<file path="src/rtl/multicycle_controller.sv">
// Main control FSM for the multi-cycle RV32I core: sequences fetch/decode/execute/memory/writeback.
// Optional retired-instruction counter enabled by defining MULTICYCLE_CTRL_INSTRET_EN.
module multicycle_controller #(
  parameter logic [3:0] RESET_STATE = 4'd0,
  parameter int         CNT_W       = 32
) (
  input  logic             clk,
  input  logic             rst,
  input  logic [6:0]       op,
  input  logic             mem_ready,
  input  logic             branch_cond,
  output logic             mem_req,
  output logic             pc_write,
  output logic             adr_src,
  output logic             mem_write,
  output logic             ir_write,
  output logic             reg_write,
  output logic [1:0]       result_src,
  output logic [1:0]       alu_src_a,
  output logic [1:0]       alu_src_b,
  output logic [1:0]       alu_op,
  output logic [2:0]       imm_src,
  output logic             illegal,
  output logic [CNT_W-1:0] instret
);

  localparam logic [3:0] S_FETCH     = 4'd0;
  localparam logic [3:0] S_DECODE    = 4'd1;
  localparam logic [3:0] S_MEMADR    = 4'd2;
  localparam logic [3:0] S_MEMREAD   = 4'd3;
  localparam logic [3:0] S_MEMWB     = 4'd4;
  localparam logic [3:0] S_MEMWRITE  = 4'd5;
  localparam logic [3:0] S_EXEC_R    = 4'd6;
  localparam logic [3:0] S_EXEC_I    = 4'd7;
  localparam logic [3:0] S_EXEC_JALR = 4'd8;
  localparam logic [3:0] S_LUI       = 4'd9;
  localparam logic [3:0] S_ALUWB     = 4'd10;
  localparam logic [3:0] S_BRANCH    = 4'd11;
  localparam logic [3:0] S_JAL       = 4'd12;
  localparam logic [3:0] S_TRAP      = 4'd13;

  localparam logic [6:0] OP_LW   = 7'b0000011;
  localparam logic [6:0] OP_SW   = 7'b0100011;
  localparam logic [6:0] OP_R    = 7'b0110011;
  localparam logic [6:0] OP_I    = 7'b0010011;
  localparam logic [6:0] OP_BR   = 7'b1100011;
  localparam logic [6:0] OP_JAL  = 7'b1101111;
  localparam logic [6:0] OP_JALR = 7'b1100111;
  localparam logic [6:0] OP_LUI  = 7'b0110111;

  logic [3:0] r_state;
  logic [3:0] w_next;
  logic       r_is_store;

  // Load/store direction is captured in DECODE so later op changes cannot steer MEMADR.
  always_ff @(posedge clk or posedge rst) begin
    if (rst) begin
      r_state    <= RESET_STATE;
      r_is_store <= 1'b0;
    end else begin
      r_state <= w_next;
      if (r_state == S_DECODE)
        r_is_store <= (op == OP_SW);
    end
  end

  always_comb begin
    w_next = S_TRAP;
    case (r_state)
      S_FETCH:     w_next = mem_ready ? S_DECODE : S_FETCH;
      S_DECODE: begin
        case (op)
          OP_LW, OP_SW: w_next = S_MEMADR;
          OP_R:         w_next = S_EXEC_R;
          OP_I:         w_next = S_EXEC_I;
          OP_BR:        w_next = S_BRANCH;
          OP_JAL:       w_next = S_JAL;
          OP_JALR:      w_next = S_EXEC_JALR;
          OP_LUI:       w_next = S_LUI;
          default:      w_next = S_TRAP;
        endcase
      end
      S_MEMADR:    w_next = r_is_store ? S_MEMWRITE : S_MEMREAD;
      S_MEMREAD:   w_next = mem_ready ? S_MEMWB : S_MEMREAD;
      S_MEMWB:     w_next = S_FETCH;
      S_MEMWRITE:  w_next = mem_ready ? S_FETCH : S_MEMWRITE;
      S_EXEC_R:    w_next = S_ALUWB;
      S_EXEC_I:    w_next = S_ALUWB;
      S_EXEC_JALR: w_next = S_JAL;
      S_LUI:       w_next = S_ALUWB;
      S_ALUWB:     w_next = S_FETCH;
      S_BRANCH:    w_next = S_FETCH;
      S_JAL:       w_next = S_ALUWB;
      S_TRAP:      w_next = S_TRAP;
      default:     w_next = S_TRAP;
    endcase
  end

  logic       w_mem_req;
  logic       w_pc_write;
  logic       w_mem_write;
  logic       w_ir_write;
  logic       w_reg_write;
  logic       w_illegal;

  always_comb begin
    w_mem_req   = 1'b0;
    w_pc_write  = 1'b0;
    w_mem_write = 1'b0;
    w_ir_write  = 1'b0;
    w_reg_write = 1'b0;
    w_illegal   = 1'b0;
    adr_src     = 1'b0;
    result_src  = 2'b00;
    alu_src_a   = 2'b00;
    alu_src_b   = 2'b00;
    alu_op      = 2'b00;
    case (r_state)
      S_FETCH: begin
        w_mem_req  = 1'b1;
        w_ir_write = mem_ready;
        w_pc_write = mem_ready;
        alu_src_b  = 2'b10;
        result_src = 2'b10;
      end
      S_DECODE: begin
        alu_src_a = 2'b01;
        alu_src_b = 2'b01;
      end
      S_MEMADR: begin
        alu_src_a = 2'b10;
        alu_src_b = 2'b01;
      end
      S_MEMREAD: begin
        w_mem_req = 1'b1;
        adr_src   = 1'b1;
      end
      S_MEMWB: begin
        result_src  = 2'b01;
        w_reg_write = 1'b1;
      end
      S_MEMWRITE: begin
        w_mem_req   = 1'b1;
        adr_src     = 1'b1;
        w_mem_write = 1'b1;
      end
      S_EXEC_R: begin
        alu_src_a = 2'b10;
        alu_op    = 2'b10;
      end
      S_EXEC_I: begin
        alu_src_a = 2'b10;
        alu_src_b = 2'b01;
        alu_op    = 2'b10;
      end
      S_EXEC_JALR: begin
        alu_src_a = 2'b10;
        alu_src_b = 2'b01;
        alu_op    = 2'b11;
      end
      S_LUI: begin
        alu_src_a = 2'b11;
        alu_src_b = 2'b01;
      end
      S_ALUWB:  w_reg_write = 1'b1;
      S_BRANCH: begin
        alu_src_a  = 2'b10;
        alu_op     = 2'b01;
        w_pc_write = branch_cond;
      end
      S_JAL: begin
        alu_src_a  = 2'b01;
        alu_src_b  = 2'b10;
        w_pc_write = 1'b1;
      end
      S_TRAP:  w_illegal = 1'b1;
      default: ;
    endcase
  end

  // Gate strobes with rst so nothing pulses on or after the reset assertion edge.
  assign mem_req   = w_mem_req   & ~rst;
  assign pc_write  = w_pc_write  & ~rst;
  assign mem_write = w_mem_write & ~rst;
  assign ir_write  = w_ir_write  & ~rst;
  assign reg_write = w_reg_write & ~rst;
  assign illegal   = w_illegal   & ~rst;

  always_comb begin
    imm_src = 3'b000;
    case (op)
      OP_SW:   imm_src = 3'b001;
      OP_BR:   imm_src = 3'b010;
      OP_JAL:  imm_src = 3'b011;
      OP_LUI:  imm_src = 3'b100;
      default: imm_src = 3'b000;
    endcase
  end

`ifdef MULTICYCLE_CTRL_INSTRET_EN
  logic [CNT_W-1:0] r_instret;
  logic             w_retire;

  assign w_retire = (r_state == S_MEMWB) || (r_state == S_ALUWB) ||
                    (r_state == S_BRANCH) || ((r_state == S_MEMWRITE) && mem_ready);

  always_ff @(posedge clk or posedge rst) begin
    if (rst)
      r_instret <= '0;
    else if (w_retire)
      r_instret <= r_instret + CNT_W'(1);
  end

  assign instret = r_instret;
`else
  assign instret = '0;
`endif

endmodule

</file>
<file path="config.mk">
export PLATFORM = ihp-sg13g2
export DESIGN_NAME = multicycle_controller
export DESIGN_NICKNAME = d
export VERILOG_FILES = /design/src/rtl/multicycle_controller.sv
export SDC_FILE = /design/constraint.sdc
export NUM_CORES = 1
export LEC_CHECK = 0
export ABC_AREA = 1
export BUFFER_PORTS_ARGS = -buffer_cell sg13g2_buf_2
export CAP_MARGIN = 20
export CORE_AREA = 30 30 93 96
export CTS_BUF_LIST = sg13g2_buf_16
export CTS_CLUSTER_DIAMETER = 120
export DETAILED_ROUTE_END_ITERATION = 16
export DIE_AREA = 0 0 123 126
export GPL_TIMING_DRIVEN = 0
export PLACE_DENSITY = 0.65
export SYNTH_ARGS = -nofsm -noshare
export SYNTH_HDL_FRONTEND = slang
export SYNTH_SLANG_ARGS = --single-unit
</file>
<file path="constraint.sdc">
create_clock -name clk -period 1.98 [get_ports clk]
set_input_delay 0.198 -clock clk [delete_from_list [all_inputs] [get_ports clk]]
set_output_delay 0.198 -clock clk [all_outputs]
set_load 0.05 [all_outputs]
</file>
==> results of run 1 <==
critical path, delay by kind of cell, from the launching register on:
kind | cells | cell delay (ns)
buffers and inverters | 1 | 0.16
DFF | 1 | 0.22
and+or+nand+nor | 3 | 0.47
kinds of logic (layout without fill, tap and decap cells):
kind of cell,count (synthesis),count (layout),share of synthesized area [%]
AND/OR/NAND/NOR,71,71,45.2
buffers and inverters,54,86,28.1
AO/OA/AOI/OAI,11,11,7.58
flip-flops,5,5,18.6
other,1,32,0.551
per-layer routing:
layer | part of all wire (%) | track usage (%) | vias up
Metal1 | - | - | 503
Metal2 | 53 | 9.14 | 338
Metal3 | 46 | 5.81 | 12
Metal4 | 1.5 | 0 | 0
Metal5 | 0 | 0 | -
power by group through the flow:
stage / combinational [uW] / sequential, uW / clock, uW
2_1_floorplan: 509 / 237 / 0
3_3_place_gp: 666 / 247 / 0
3_5_place_dp: 667 / 248 / 0
4_1_cts: 670 / 248 / 269
5_1_grt: 723 / 253 / 275
6_report: 662 / 248 / 267
final timing paths:
path | endpoint | depth (start not counted) | start | slack [ns]
worst max-delay path | alu_src_b[0] | 4 | r_state[3] | 0.82
worst min-delay path | r_is_store | 3 | op[5] | 0.29
worst min register to register | r_is_store | 2 | r_is_store | 0.32
min in group asynchronous | r_state[2] | 2 | rst | 0.44
worst max register to register | r_state[1] | 5 | r_state[3] | 1.08
max in group asynchronous | r_is_store | 2 | rst | 1.52
layout make-up:
type,instances,share of cell area [%]
buffer,32,12.0
tie,32,12.0
sequential,5,12.6
multi-input combinational,82,35.9
clock buffer,3,7.02
inverter,22,7.12
clock inverter,1,0.281
timing repair buffer,28,13.1
metrics by stage:
step           setup WS, ns  std cells  total power (uW)  hold WS [ns]  utilization (%)
6_report              0.816        205              1180         0.289             48.3
5_1_grt               0.725        205              1250         0.323             48.3
4_1_cts               0.815        205              1190         0.287             48.3
3_5_place_dp          0.939        201               916         0.321             44.8
3_3_place_gp          0.938        201               913         0.321             44.8
2_1_floorplan         0.625        173               746         0.290                -
Yosys cell counts (all sizes together):
cell / count
buf: 32
nand2: 24
nor2: 24
inv: 22
nand3: 7
nand2b: 6
o21ai: 6
a21oi: 5
dfrbpq: 5
nor2b: 3
nor3: 3
nor4: 2
and2: 1
nand4: 1
tielo: 1
flip-flops by register name, indices dropped and copies added (netlist names):
| register | count |
|---|---|
| r_state | 4 |
| r_is_store | 1 |
==> impl.org, run 1 <==
** Outcome
- The flow ran to the end, and the final reports show no timing, DRC or antenna violations.

** Layout
- For this run, the post-layout net count is 217.
- Once layout is done, the placed cells without fillers occupy 1940 sq um.
- Highest-count cells in the layout ignoring fill and taps :: 32 x sg13g2_buf_1, 32 x sg13g2_tielo, 28 x sg13g2_buf_2, 20 x sg13g2_nand2_1
- In the final layout, the multi-input gates occupy 695 sq um.
- Fill cells in the final layout number 284.
- Synthesis-to-layout area growth :: 47.1%
- Storage element area :: 245 sq um
- The number of antenna diodes in the final layout is 0.
- Fraction of layout instances using a drive strength above 1 :: 21.5%

** Route
- The routed design has 4120 um of wire.
- Vias/cell :: 4.16
- After detailed routing, the wire length on Metal2 is 2160 um.
- Across all layers, the routed design uses 853 vias.
- Wire length on Metal3 :: 1890 um
- Dividing the detail-routed wire length by the instance count gives 20.1 um.
- Remaining design rule violation count :: 0
- Wire segments on Metal4 add up to 61 um in the final route.
- Drt pass-1 iters :: 4
- Number of antenna-violating nets in the routed design :: 0
- First DRT Iteration DRCs :: 37

** Floorplanning
- Tap insertion was completed with 0 tapcells.
- X dimension of the die :: 123 um
- Number of top-level design ports :: 61
- Die span in y :: 126 um
- The core region is 4010 sq um.
- Row count :: 17
- Die outline area :: 15,500 sq um
- Once the floorplan was initialized, standard cells occupied 32.9% of the core.

** Clock network
- Clock tree from TritonCTS :: done
- Hold buffers post-CTS :: 0
- CTS-repair resized insts :: 0
- Root Buffer Master :: sg13g2_buf_16
- Clock latency at the later pin of the worst-skew pair :: 0.12 ns
- The clock net in this run drives a total of 5 sinks.
- Once the clock tree was built, the setup fixing pass inserted 0 buffers.
- The clock passes through at most 2 buffers.
- TritonCTS buffer count :: 3
- CTS built an H-tree with a depth of 1.
- Clock-pin slew was measured on the worst setup and hold paths at 0.02 ns.

** Synthesis
- Yosys attributes the largest share of cell area to sg13g2_dfrbpq_1 19%, sg13g2_buf_1 18%, sg13g2_nand2_1 11%.
- In this run the mean area of a mapped cell was 9.28 sq um.
- Synth area leader :: sg13g2_dfrbpq_1
- Post-synthesis instance area :: 1320 sq um
- Top cell type's share of synthesized area :: 18.6%
- Proportion of synthesized chip area in sequential cells :: 18.6%
- Synth Warn # :: 1
- Synthesis-stage register bit count :: 5
- Synthesis handed over a netlist of 142 instances.
- Unique masters post-synth :: 19

** Worst setup path
- Of all nets on the critical path, the largest fanout is 6.
- The slowest stage of the critical path is the sg13g2_nand3_1 cell.
- Traced cell by cell, the critical path runs through nor2_2, nand3_1, nand4_1, buf_2.
- Crit path arrival time :: 0.97 ns
- Kind of end point of the critical path :: output port
- STA classifies the critical path startpoint as a flop.
- Worst Path Class, Setup :: flop to output port
- Required @ worst endpoint :: 1.78 ns
- For this run, the slowest stage of the critical path takes 0.23 ns.

** Timing
- For the pin with the worst max-slew slack, the measured transition is 0.224 ns.
- In the final timing run, aggregate negative setup slack is 0 ns.
- Static timing analysis puts the maximum clock frequency at 0.859 GHz.
- Max-fanout violation count :: 0
- Max Slew Vio Count :: 0
- Slew headroom :: 91.1%
- Worst clock skew on the final layout :: 0.000576 ns
- The number of hold violations in the final report was 0.
- Time the final worst path needs with I/O delays and setup :: 1.16 ns
- Ratio of final minimum period to clock period :: 58.8%
- Setup violations remaining at the end of the flow were counted as 0.
- Setup repair after global routing left no endpoint under its margin.

** GRT
- Vias in the first global route :: 845
- After global routing the overflow that remains totals 0.
- Maximum number of pins on one net before global-route repair :: 8
- Antenna violations before repair :: 0
- Global-route wire length before repair :: 6000 um
- Global routing consumed, over all layers together, 3.63% of the routing resources.

** Place
- Summing all placed instances gives a cell area of 1800 sq um.
- Buffers added on ports :: 28
- The congestion estimate from routability-driven global placement came to 0.552.
- Summed over all nets, the half-perimeter wirelength after detailed placement is 3740 um.

** Hold path
- The min-delay analysis places its worst path in the category input port to flop.

** Pwr
- Part of the total power dissipated in the clock network :: 22.7%
- Switching part of the total power :: 48.1%
- Combinational cells account for 56.3% of the total power.
- Internal power comes to 611 uW.
- Seq pwr share :: 21.1%
- Power spread over the standard cell area amounts to 607 nW/um^2.
- The analysis attributes to cell leakage a power of 0.134 uW.
- Switching power :: 566 uW
- Worst supply voltage drop on vdd :: 1.99 mV

** Job
- Max-cap violations :: 0
(Power assumes the default switching activity.)
==> run 2, diff against run 1 <==
==> constraint.sdc (replaced) <==
create_clock -name clk -period 1.2 [get_ports clk]
set_input_delay 0.12 -clock clk [delete_from_list [all_inputs] [get_ports clk]]
set_output_delay 0.12 -clock clk [all_outputs]
set_load 0.05 [all_outputs]
==> run 2 against run 1 <==
  * Die area unchanged
  * Non-clock buffer count unchanged
  * Sequential power increased by 63%
  * Worst hold slack got worse by 0.080 ns
  * Cell count unchanged
  * Highest routed layer unchanged
  * Register-to-register slack got worse by 0.77 ns
  * Clock power increased by 65%
  * Combinational power increased by 66%
  * Clock skew about the same
==> impl.org, run 2 (same netlist as run 1, synthesis figures left out) <==
** Outcome
- Outcome :: finished clean

** Clock network
- Sink Count :: 5
- TritonCTS buffer count :: 3
- Clock tree from TritonCTS :: done
- CTS built an H-tree with a depth of 1.
- Clock latency at the later pin of the worst-skew pair :: 0.12 ns
- In this run the clock root is driven by a sg13g2_buf_16.
- Gates resized during post-CTS repair numbered 0.
- No sink is reached through more buffers than the 2 on the longest clock path.
- Hold buffers post-CTS :: 0
- Clock-pin slew was measured on the worst setup and hold paths at 0.02 ns.
- Setup Buffers After CTS :: 0

** Route
- Number of antenna-violating nets in the routed design :: 0
- Wire length per cell :: 19.7 um
- Remaining design rule violation count :: 0
- Vias/cell :: 3.97
- In the detailed route, the total length drawn on Metal3 is 1860 um.
- After detailed routing, the total wire length is 4040 um.
- Metal2 layer wirelength in the final routing :: 2150 um
- Drt pass-1 iters :: 4
- First DRT Iteration DRCs :: 19
- Via count :: 814
- Length of routed Metal4 wiring :: 23 um

** Place
- Post-DP Area :: 1800 sq um
- The count of buffers added on input and output ports is 28.
- Final weighted congestion of routability-driven global placement :: 0.566
- Detailed placement finished with a half-perimeter wire length of 3690 um.

** Layout
- Storage element area :: 245 sq um
- Highest-count cells in the layout ignoring fill and taps :: 32 x sg13g2_buf_1, 32 x sg13g2_tielo, 28 x sg13g2_buf_2, 20 x sg13g2_nand2_1, 19 x sg13g2_inv_1
- The final layout contains 217 nets.
- Ranked by flip-flop count, first place goes to r_state.
- Area of all placed cells without fillers :: 1940 sq um
- In the final layout, the registers with the most flip-flops are r_state: 4 flops, r_is_store: 1 flops.
- Relative to the synthesized area, the layout overhead comes to 47.4%.
- Max reg flops :: 4
- The repair_antennas step left the layout with diodes totalling 0.
- After filler insertion, the fill cell instance count of the layout stands at 281.
- Area of the multi-input gates :: 699 sq um
- Of the cells placed in the final design, the portion with a size suffix greater than 1 is 22.0%.

** Hold path
- Counting instances, the worst hold path has a depth of 3.
- Path category of the worst min-delay check :: input port to flop

** Pwr
- In this run the power density over the cells is 1000 nW/um^2.
- Part of the total power dissipated in combinational logic :: 56.5%
- Switching power :: 937 uW
- Part of the total power dissipated in the clock network :: 22.7%
- Sequential cells burn 20.8% of the power.
- The analysis attributes to cell leakage a power of 0.135 uW.
- Internal power comes to 1010 uW.
- Net switching is 48.1% of the power.
- Across the VDD grid, the largest voltage drop is 3.49 mV.

** GRT
- Metal2 demand-to-capacity share in global routing :: 8.84%
- For this run, global-route usage on Metal3 was measured as 5.76%.
- The global routing stage identified its most utilized layer as Metal2.
- The number of global-route vias before repair was 792.
- Maximum number of pins on one net before global-route repair :: 8
- Total overflow reported by the global router :: 0
- Across every metal layer, demand over resource in global routing totals 3.56%.
- Antenna violations before repair :: 0
- GRT Metal4 Usage :: 0%
- Global-route wire length before repair :: 5800 um

** Timing
- The clock period could shrink to 1.07 ns.
- The number of hold violations in the final report was 0.
- Transition time at the pin with the least slew margin :: 0.225 ns
- Of the available clock period, the critical path in the final layout requires 89.1%.
- Max-fanout violation count :: 0
- Final setup violating endpoints :: 0
- The number of pins exceeding their max-slew limit in the final report came to 0.
- For the final routed database, the setup TNS stands at 0 ns.
- Setup repair after global routing left no endpoint under its margin.
- Worst clock skew on the final layout :: 0.0000964 ns
- Slew headroom :: 91.0%
- For this run, the top clock speed supported by timing is 0.935 GHz.

** Worst setup path
- Worst R2R Path Depth :: 5
- Kind of end point of the critical path :: output port
- Worst Path Class, Setup :: flop to output port
- Required @ worst endpoint :: 1.08 ns
- Crit path arrival time :: 0.95 ns
- Nature of the critical path startpoint :: flop
- Critical Path Fanout Max :: 6

** Floorplanning
- Die span in y :: 126 um
- The floorplan step defined a die boundary enclosing 15,500 sq um.
- Core area :: 4010 sq um
- The initialized floorplan defines 17 standard-cell rows.
- Measured along the x axis, the die boundary spans 123 um.
- Number of top-level design ports :: 61
- Number of tapcells :: 0
- Initial Util :: 32.9%

** Job
- The tool flagged a number of max-cap violations equal to 0.
[run 2: cell count changes in the layout (fill, tap and decap cells not counted)]
cell	change
sg13g2_nor2_1	-1
sg13g2_nor2_2	+1
[run 2: critical path, cell delays in order (launching register included)]
cell and delay [ns]:
sg13g2_dfrbpq_1 0.24, sg13g2_inv_4 0.05, sg13g2_nand2_2 0.07, sg13g2_inv_1 0.05, sg13g2_nand2_1 0.15, sg13g2_nand4_1 0.10, sg13g2_buf_2 0.16
[run 2: per-layer routing]
layer	vias to the layer above	part of all wire (%)
Metal1	500	-
Metal2	308	53
Metal3	6	46
Metal4	0	0.57
Metal5	-	0
[run 2: final timing paths]
check                           start           end  slack [ns]
max reg2reg                r_state[3]    r_state[1]        0.31
max in group asynchronous         rst    r_is_store        0.81
min                             op[5]    r_is_store        0.21
min reg2reg                r_is_store    r_is_store        0.33
min in group asynchronous         rst    r_state[2]        0.37
max                        r_state[1]  alu_src_b[0]        0.13
[run 2: area by class of cell]
type	instances	share of cell area (%)
multi-input combinational	82	36.0
timing repair buffer	28	13.1
sequential	5	12.6
tie	32	12.0
buffer	32	12.0
inverter	22	7.10
clock buffer	3	7.01
clock inverter	1	0.280
[run 2: power groups by stage]
stage	Clock, uW	Sequential (uW)	Combinational, uW
after floorplan	0	390	844
after global placement	0	407	1100
after detailed placement	0	407	1110
after CTS	445	405	1110
after global routing	454	415	1200
final	441	405	1100
[run 2: through the flow]
| stage | hold WS, ns | instances | worst slack (ns) | total power, uW | utilization, % |
|---|---|---|---|---|---|
| after floorplan | 0.242 | 173 | 0.0409 | 1230 | - |
| after global placement | 0.321 | 201 | 0.250 | 1510 | 44.9 |
| after detailed placement | 0.322 | 201 | 0.244 | 1510 | 44.9 |
| after CTS | 0.210 | 205 | 0.117 | 1960 | 48.4 |
| after global routing | 0.233 | 205 | 0.0343 | 2070 | 48.4 |
| final | 0.209 | 205 | 0.131 | 1950 | 48.4 |
==> run 3, diff against run 2 <==
--- a/config.mk
+++ b/config.mk
@@ -8,11 +8,11 @@
 export ABC_AREA = 1
 export BUFFER_PORTS_ARGS = -buffer_cell sg13g2_buf_2
 export CAP_MARGIN = 20
-export CORE_AREA = 30 30 93 96
+export CORE_AREA = 18 18 81 84
 export CTS_BUF_LIST = sg13g2_buf_16
 export CTS_CLUSTER_DIAMETER = 120
 export DETAILED_ROUTE_END_ITERATION = 16
-export DIE_AREA = 0 0 123 126
+export DIE_AREA = 0 0 99 102
 export GPL_TIMING_DRIVEN = 0
 export PLACE_DENSITY = 0.65
 export SYNTH_ARGS = -nofsm -noshare
==> constraint.sdc (replaced) <==
create_clock -name clk -period 1.3 [get_ports clk]
set_input_delay 0.13 -clock clk [delete_from_list [all_inputs] [get_ports clk]]
set_output_delay 0.13 -clock clk [all_outputs]
set_load 0.05 [all_outputs]
==> run 3 against run 2 <==
  * Non-clock buffer count stayed put
  * Count of clock-buffer cells in the layout stayed put
  * Global-route usage increased by 1.0 points
  * Wire length is 17% lower
  * Via count rose by 5.2%
  * Cell count did not move
  * Die area shrank 35%
  * Register-to-register slack better by 0.08 ns
==> impl.org, run 3 (same netlist as run 1, synthesis figures left out) <==
** Floorplanning
- During tapcell insertion the tool placed 0 well taps.
- Initial Util :: 32.9%
- Core area :: 4010 sq um
- During I/O placement, the number of pins put on the boundary was 61.
- Die outline area :: 10,100 sq um
- X dimension of the die :: 99 um
- Row count :: 17
- In this run the vertical extent of the chip is 102 um.

** Timing
- Max-fanout violation count :: 0
- Ratio of final minimum period to clock period :: 85.0%
- Hold Vio Cnt, Final :: 0
- Transition time at the pin with the least slew margin :: 0.226 ns
- Time the final worst path needs with I/O delays and setup :: 1.11 ns
- Timing would allow up to 0.905 GHz.
- Setup repair after global routing left no endpoint under its margin.
- Summed negative setup slack over all endpoints :: 0 ns
- Max Slew Vio Count :: 0
- Slew headroom :: 91.0%
- Minimum hold slack :: 0.225 ns
- Final setup violating endpoints :: 0
- For the final database, setup skew stands at 0.000174 ns.

** Clock network
- In this run, post-CTS repair resized a total of 0 instances.
- Setup Buffers After CTS :: 0
- Root Buffer Master :: sg13g2_buf_16
- At the later pin of the worst-skew pair, clock insertion delay measures 0.12 ns.
- Buffers inserted to repair hold after CTS numbered 0.
- Clock tree from TritonCTS :: done
- Largest buffer count on any clock path :: 2
- Clock tree synthesis inserted a total of 3 buffers.
- Sink Count :: 5
- Clock transition at the register clock pins on the worst setup and hold paths after CTS :: 0.02 ns
- H-tree depth :: 1

** Job
- Max-cap violations :: 0

** Hold path
- Path category of the worst min-delay check :: input port to flop

** Outcome
- Outcome :: finished clean

** Route
- Final routed wirelength across all metal layers :: 3340 um
- Wire length per cell :: 16.3 um
- Remaining design rule violation count :: 0
- The detail route stage leaves a number of antenna-violating nets equal to 0.
- The first routing iteration left 41 violations.
- Detailed routing inserted a total of 856 vias.
- The first TritonRoute pass finished after 4 iterations.
- Dividing the detail-routed via count by the number of cells gives 4.18.

** Worst setup path
- STA classifies the critical path startpoint as a flop.
- STA classifies the critical path endpoint as an output port.
- STA puts the critical path data arrival time at 0.98 ns.
- Critical Path Fanout Max :: 6
- STA puts the critical path data required time at 1.17 ns.
- Worst Path Class, Setup :: flop to output port

** Layout
- In the layout the commonest cells are 32 x sg13g2_buf_1, 32 x sg13g2_tielo, 28 x sg13g2_buf_2, 20 x sg13g2_nand2_1.
- Final nets :: 217
- Max reg flops :: 4
- Registers with the highest flip-flop counts :: r_state: 4 flops, r_is_store: 1 flops
- Count of inserted antenna diode cells :: 0
- Counting flops per register, the top entry is r_state.
- In the final layout, the share of cells above drive strength 1 is 21.5%.
- The layout has 277 filler cells.
- Count of placed standard cells in the final layout, fillers left out :: 205
- From synthesis to final layout, the design area changed by 47.1%.

** GRT
- For this run the aggregate overflow at the end of global routing stands at 0.
- For this run, the total global-route usage over all layers was measured as 4.60%.
- Entering global routing, the biggest net connects 8 pins.
- The initial antenna violation count came to 0.
- The first global-routing pass estimated 5080 um of wire.
- Vias in the first global route :: 868

** Place
- Summed over all nets, the half-perimeter wirelength after detailed placement is 2940 um.
- Number of placed cells counting well taps :: 201
- Buffers placed on the I/O ports in this run total 28.
- Final weighted congestion of routability-driven global placement :: 0.516

** Pwr
- Cell leakage power :: 0.135 uW
- Dividing total power by cell area gives a power density of 919 nW/um^2.
- Across the VDD grid, the largest voltage drop is 12.2 mV.
==> run 3: cell count changes in the layout (fill, tap and decap cells not counted) <==
cell           delta
sg13g2_nor2_2     -1
sg13g2_nor2_1     +1
==> run 3: area by class of cell <==
class	instances	area, sq um	share of cell area (%)
multi-input cells	82	695	35.9
repair buffers	28	254	13.1
flip-flops and latches	5	245	12.6
tie cells	32	232	12.0
plain buffers	32	232	12.0
inverters	22	138	7.12
clock buffers	3	136	7.02
clock inverters	1	5.44	0.281
==> run 3: path summary, 6_finish.rpt <==
check	from	end	slack (ns)	depth (start not counted)
setup reg to reg	r_state[3]	r_state[1]	0.39	5
max in group asynchronous	rst	r_state[0]	0.91	2
setup / recovery	r_state[3]	alu_src_b[0]	0.19	4
hold / removal	op[5]	r_is_store	0.22	3
min in group asynchronous	rst	r_state[3]	0.37	2
hold reg to reg	r_is_store	r_is_store	0.33	2
==> run 3: where the power goes <==
group	switching, uW	total [uW]	internal, uW
Combinational	720	1000	280
Clock	67.8	405	337
Sequential	63.0	377	314
Total	851	1780	931
==> run 3: critical path, stage by stage, from the launching register on <==
cell	delay (ns)
sg13g2_dfrbpq_1	0.22
sg13g2_nor2_2	0.13
sg13g2_nand3_1	0.24
sg13g2_nand4_1	0.11
sg13g2_buf_2	0.16
==> run 3: routing by layer <==
metal / global-route usage (%) / wire [um]
Metal5: 0 / 0
Metal4: 0.235 / 95
Metal3: 6.80 / 1320
Metal2: 11.9 / 1920
==> run 3: metrics by stage <==
step	worst slack, ns	total power, uW	instance area [sq um]	utilization (%)
CTS	0.193	1790	1940	48.3
global placement	0.342	1380	1800	44.8
global route	0.105	1890	1940	48.3
finish	0.195	1780	1940	48.3
detailed placement	0.338	1380	1800	44.8
floorplan	0.0129	1140	1540	-
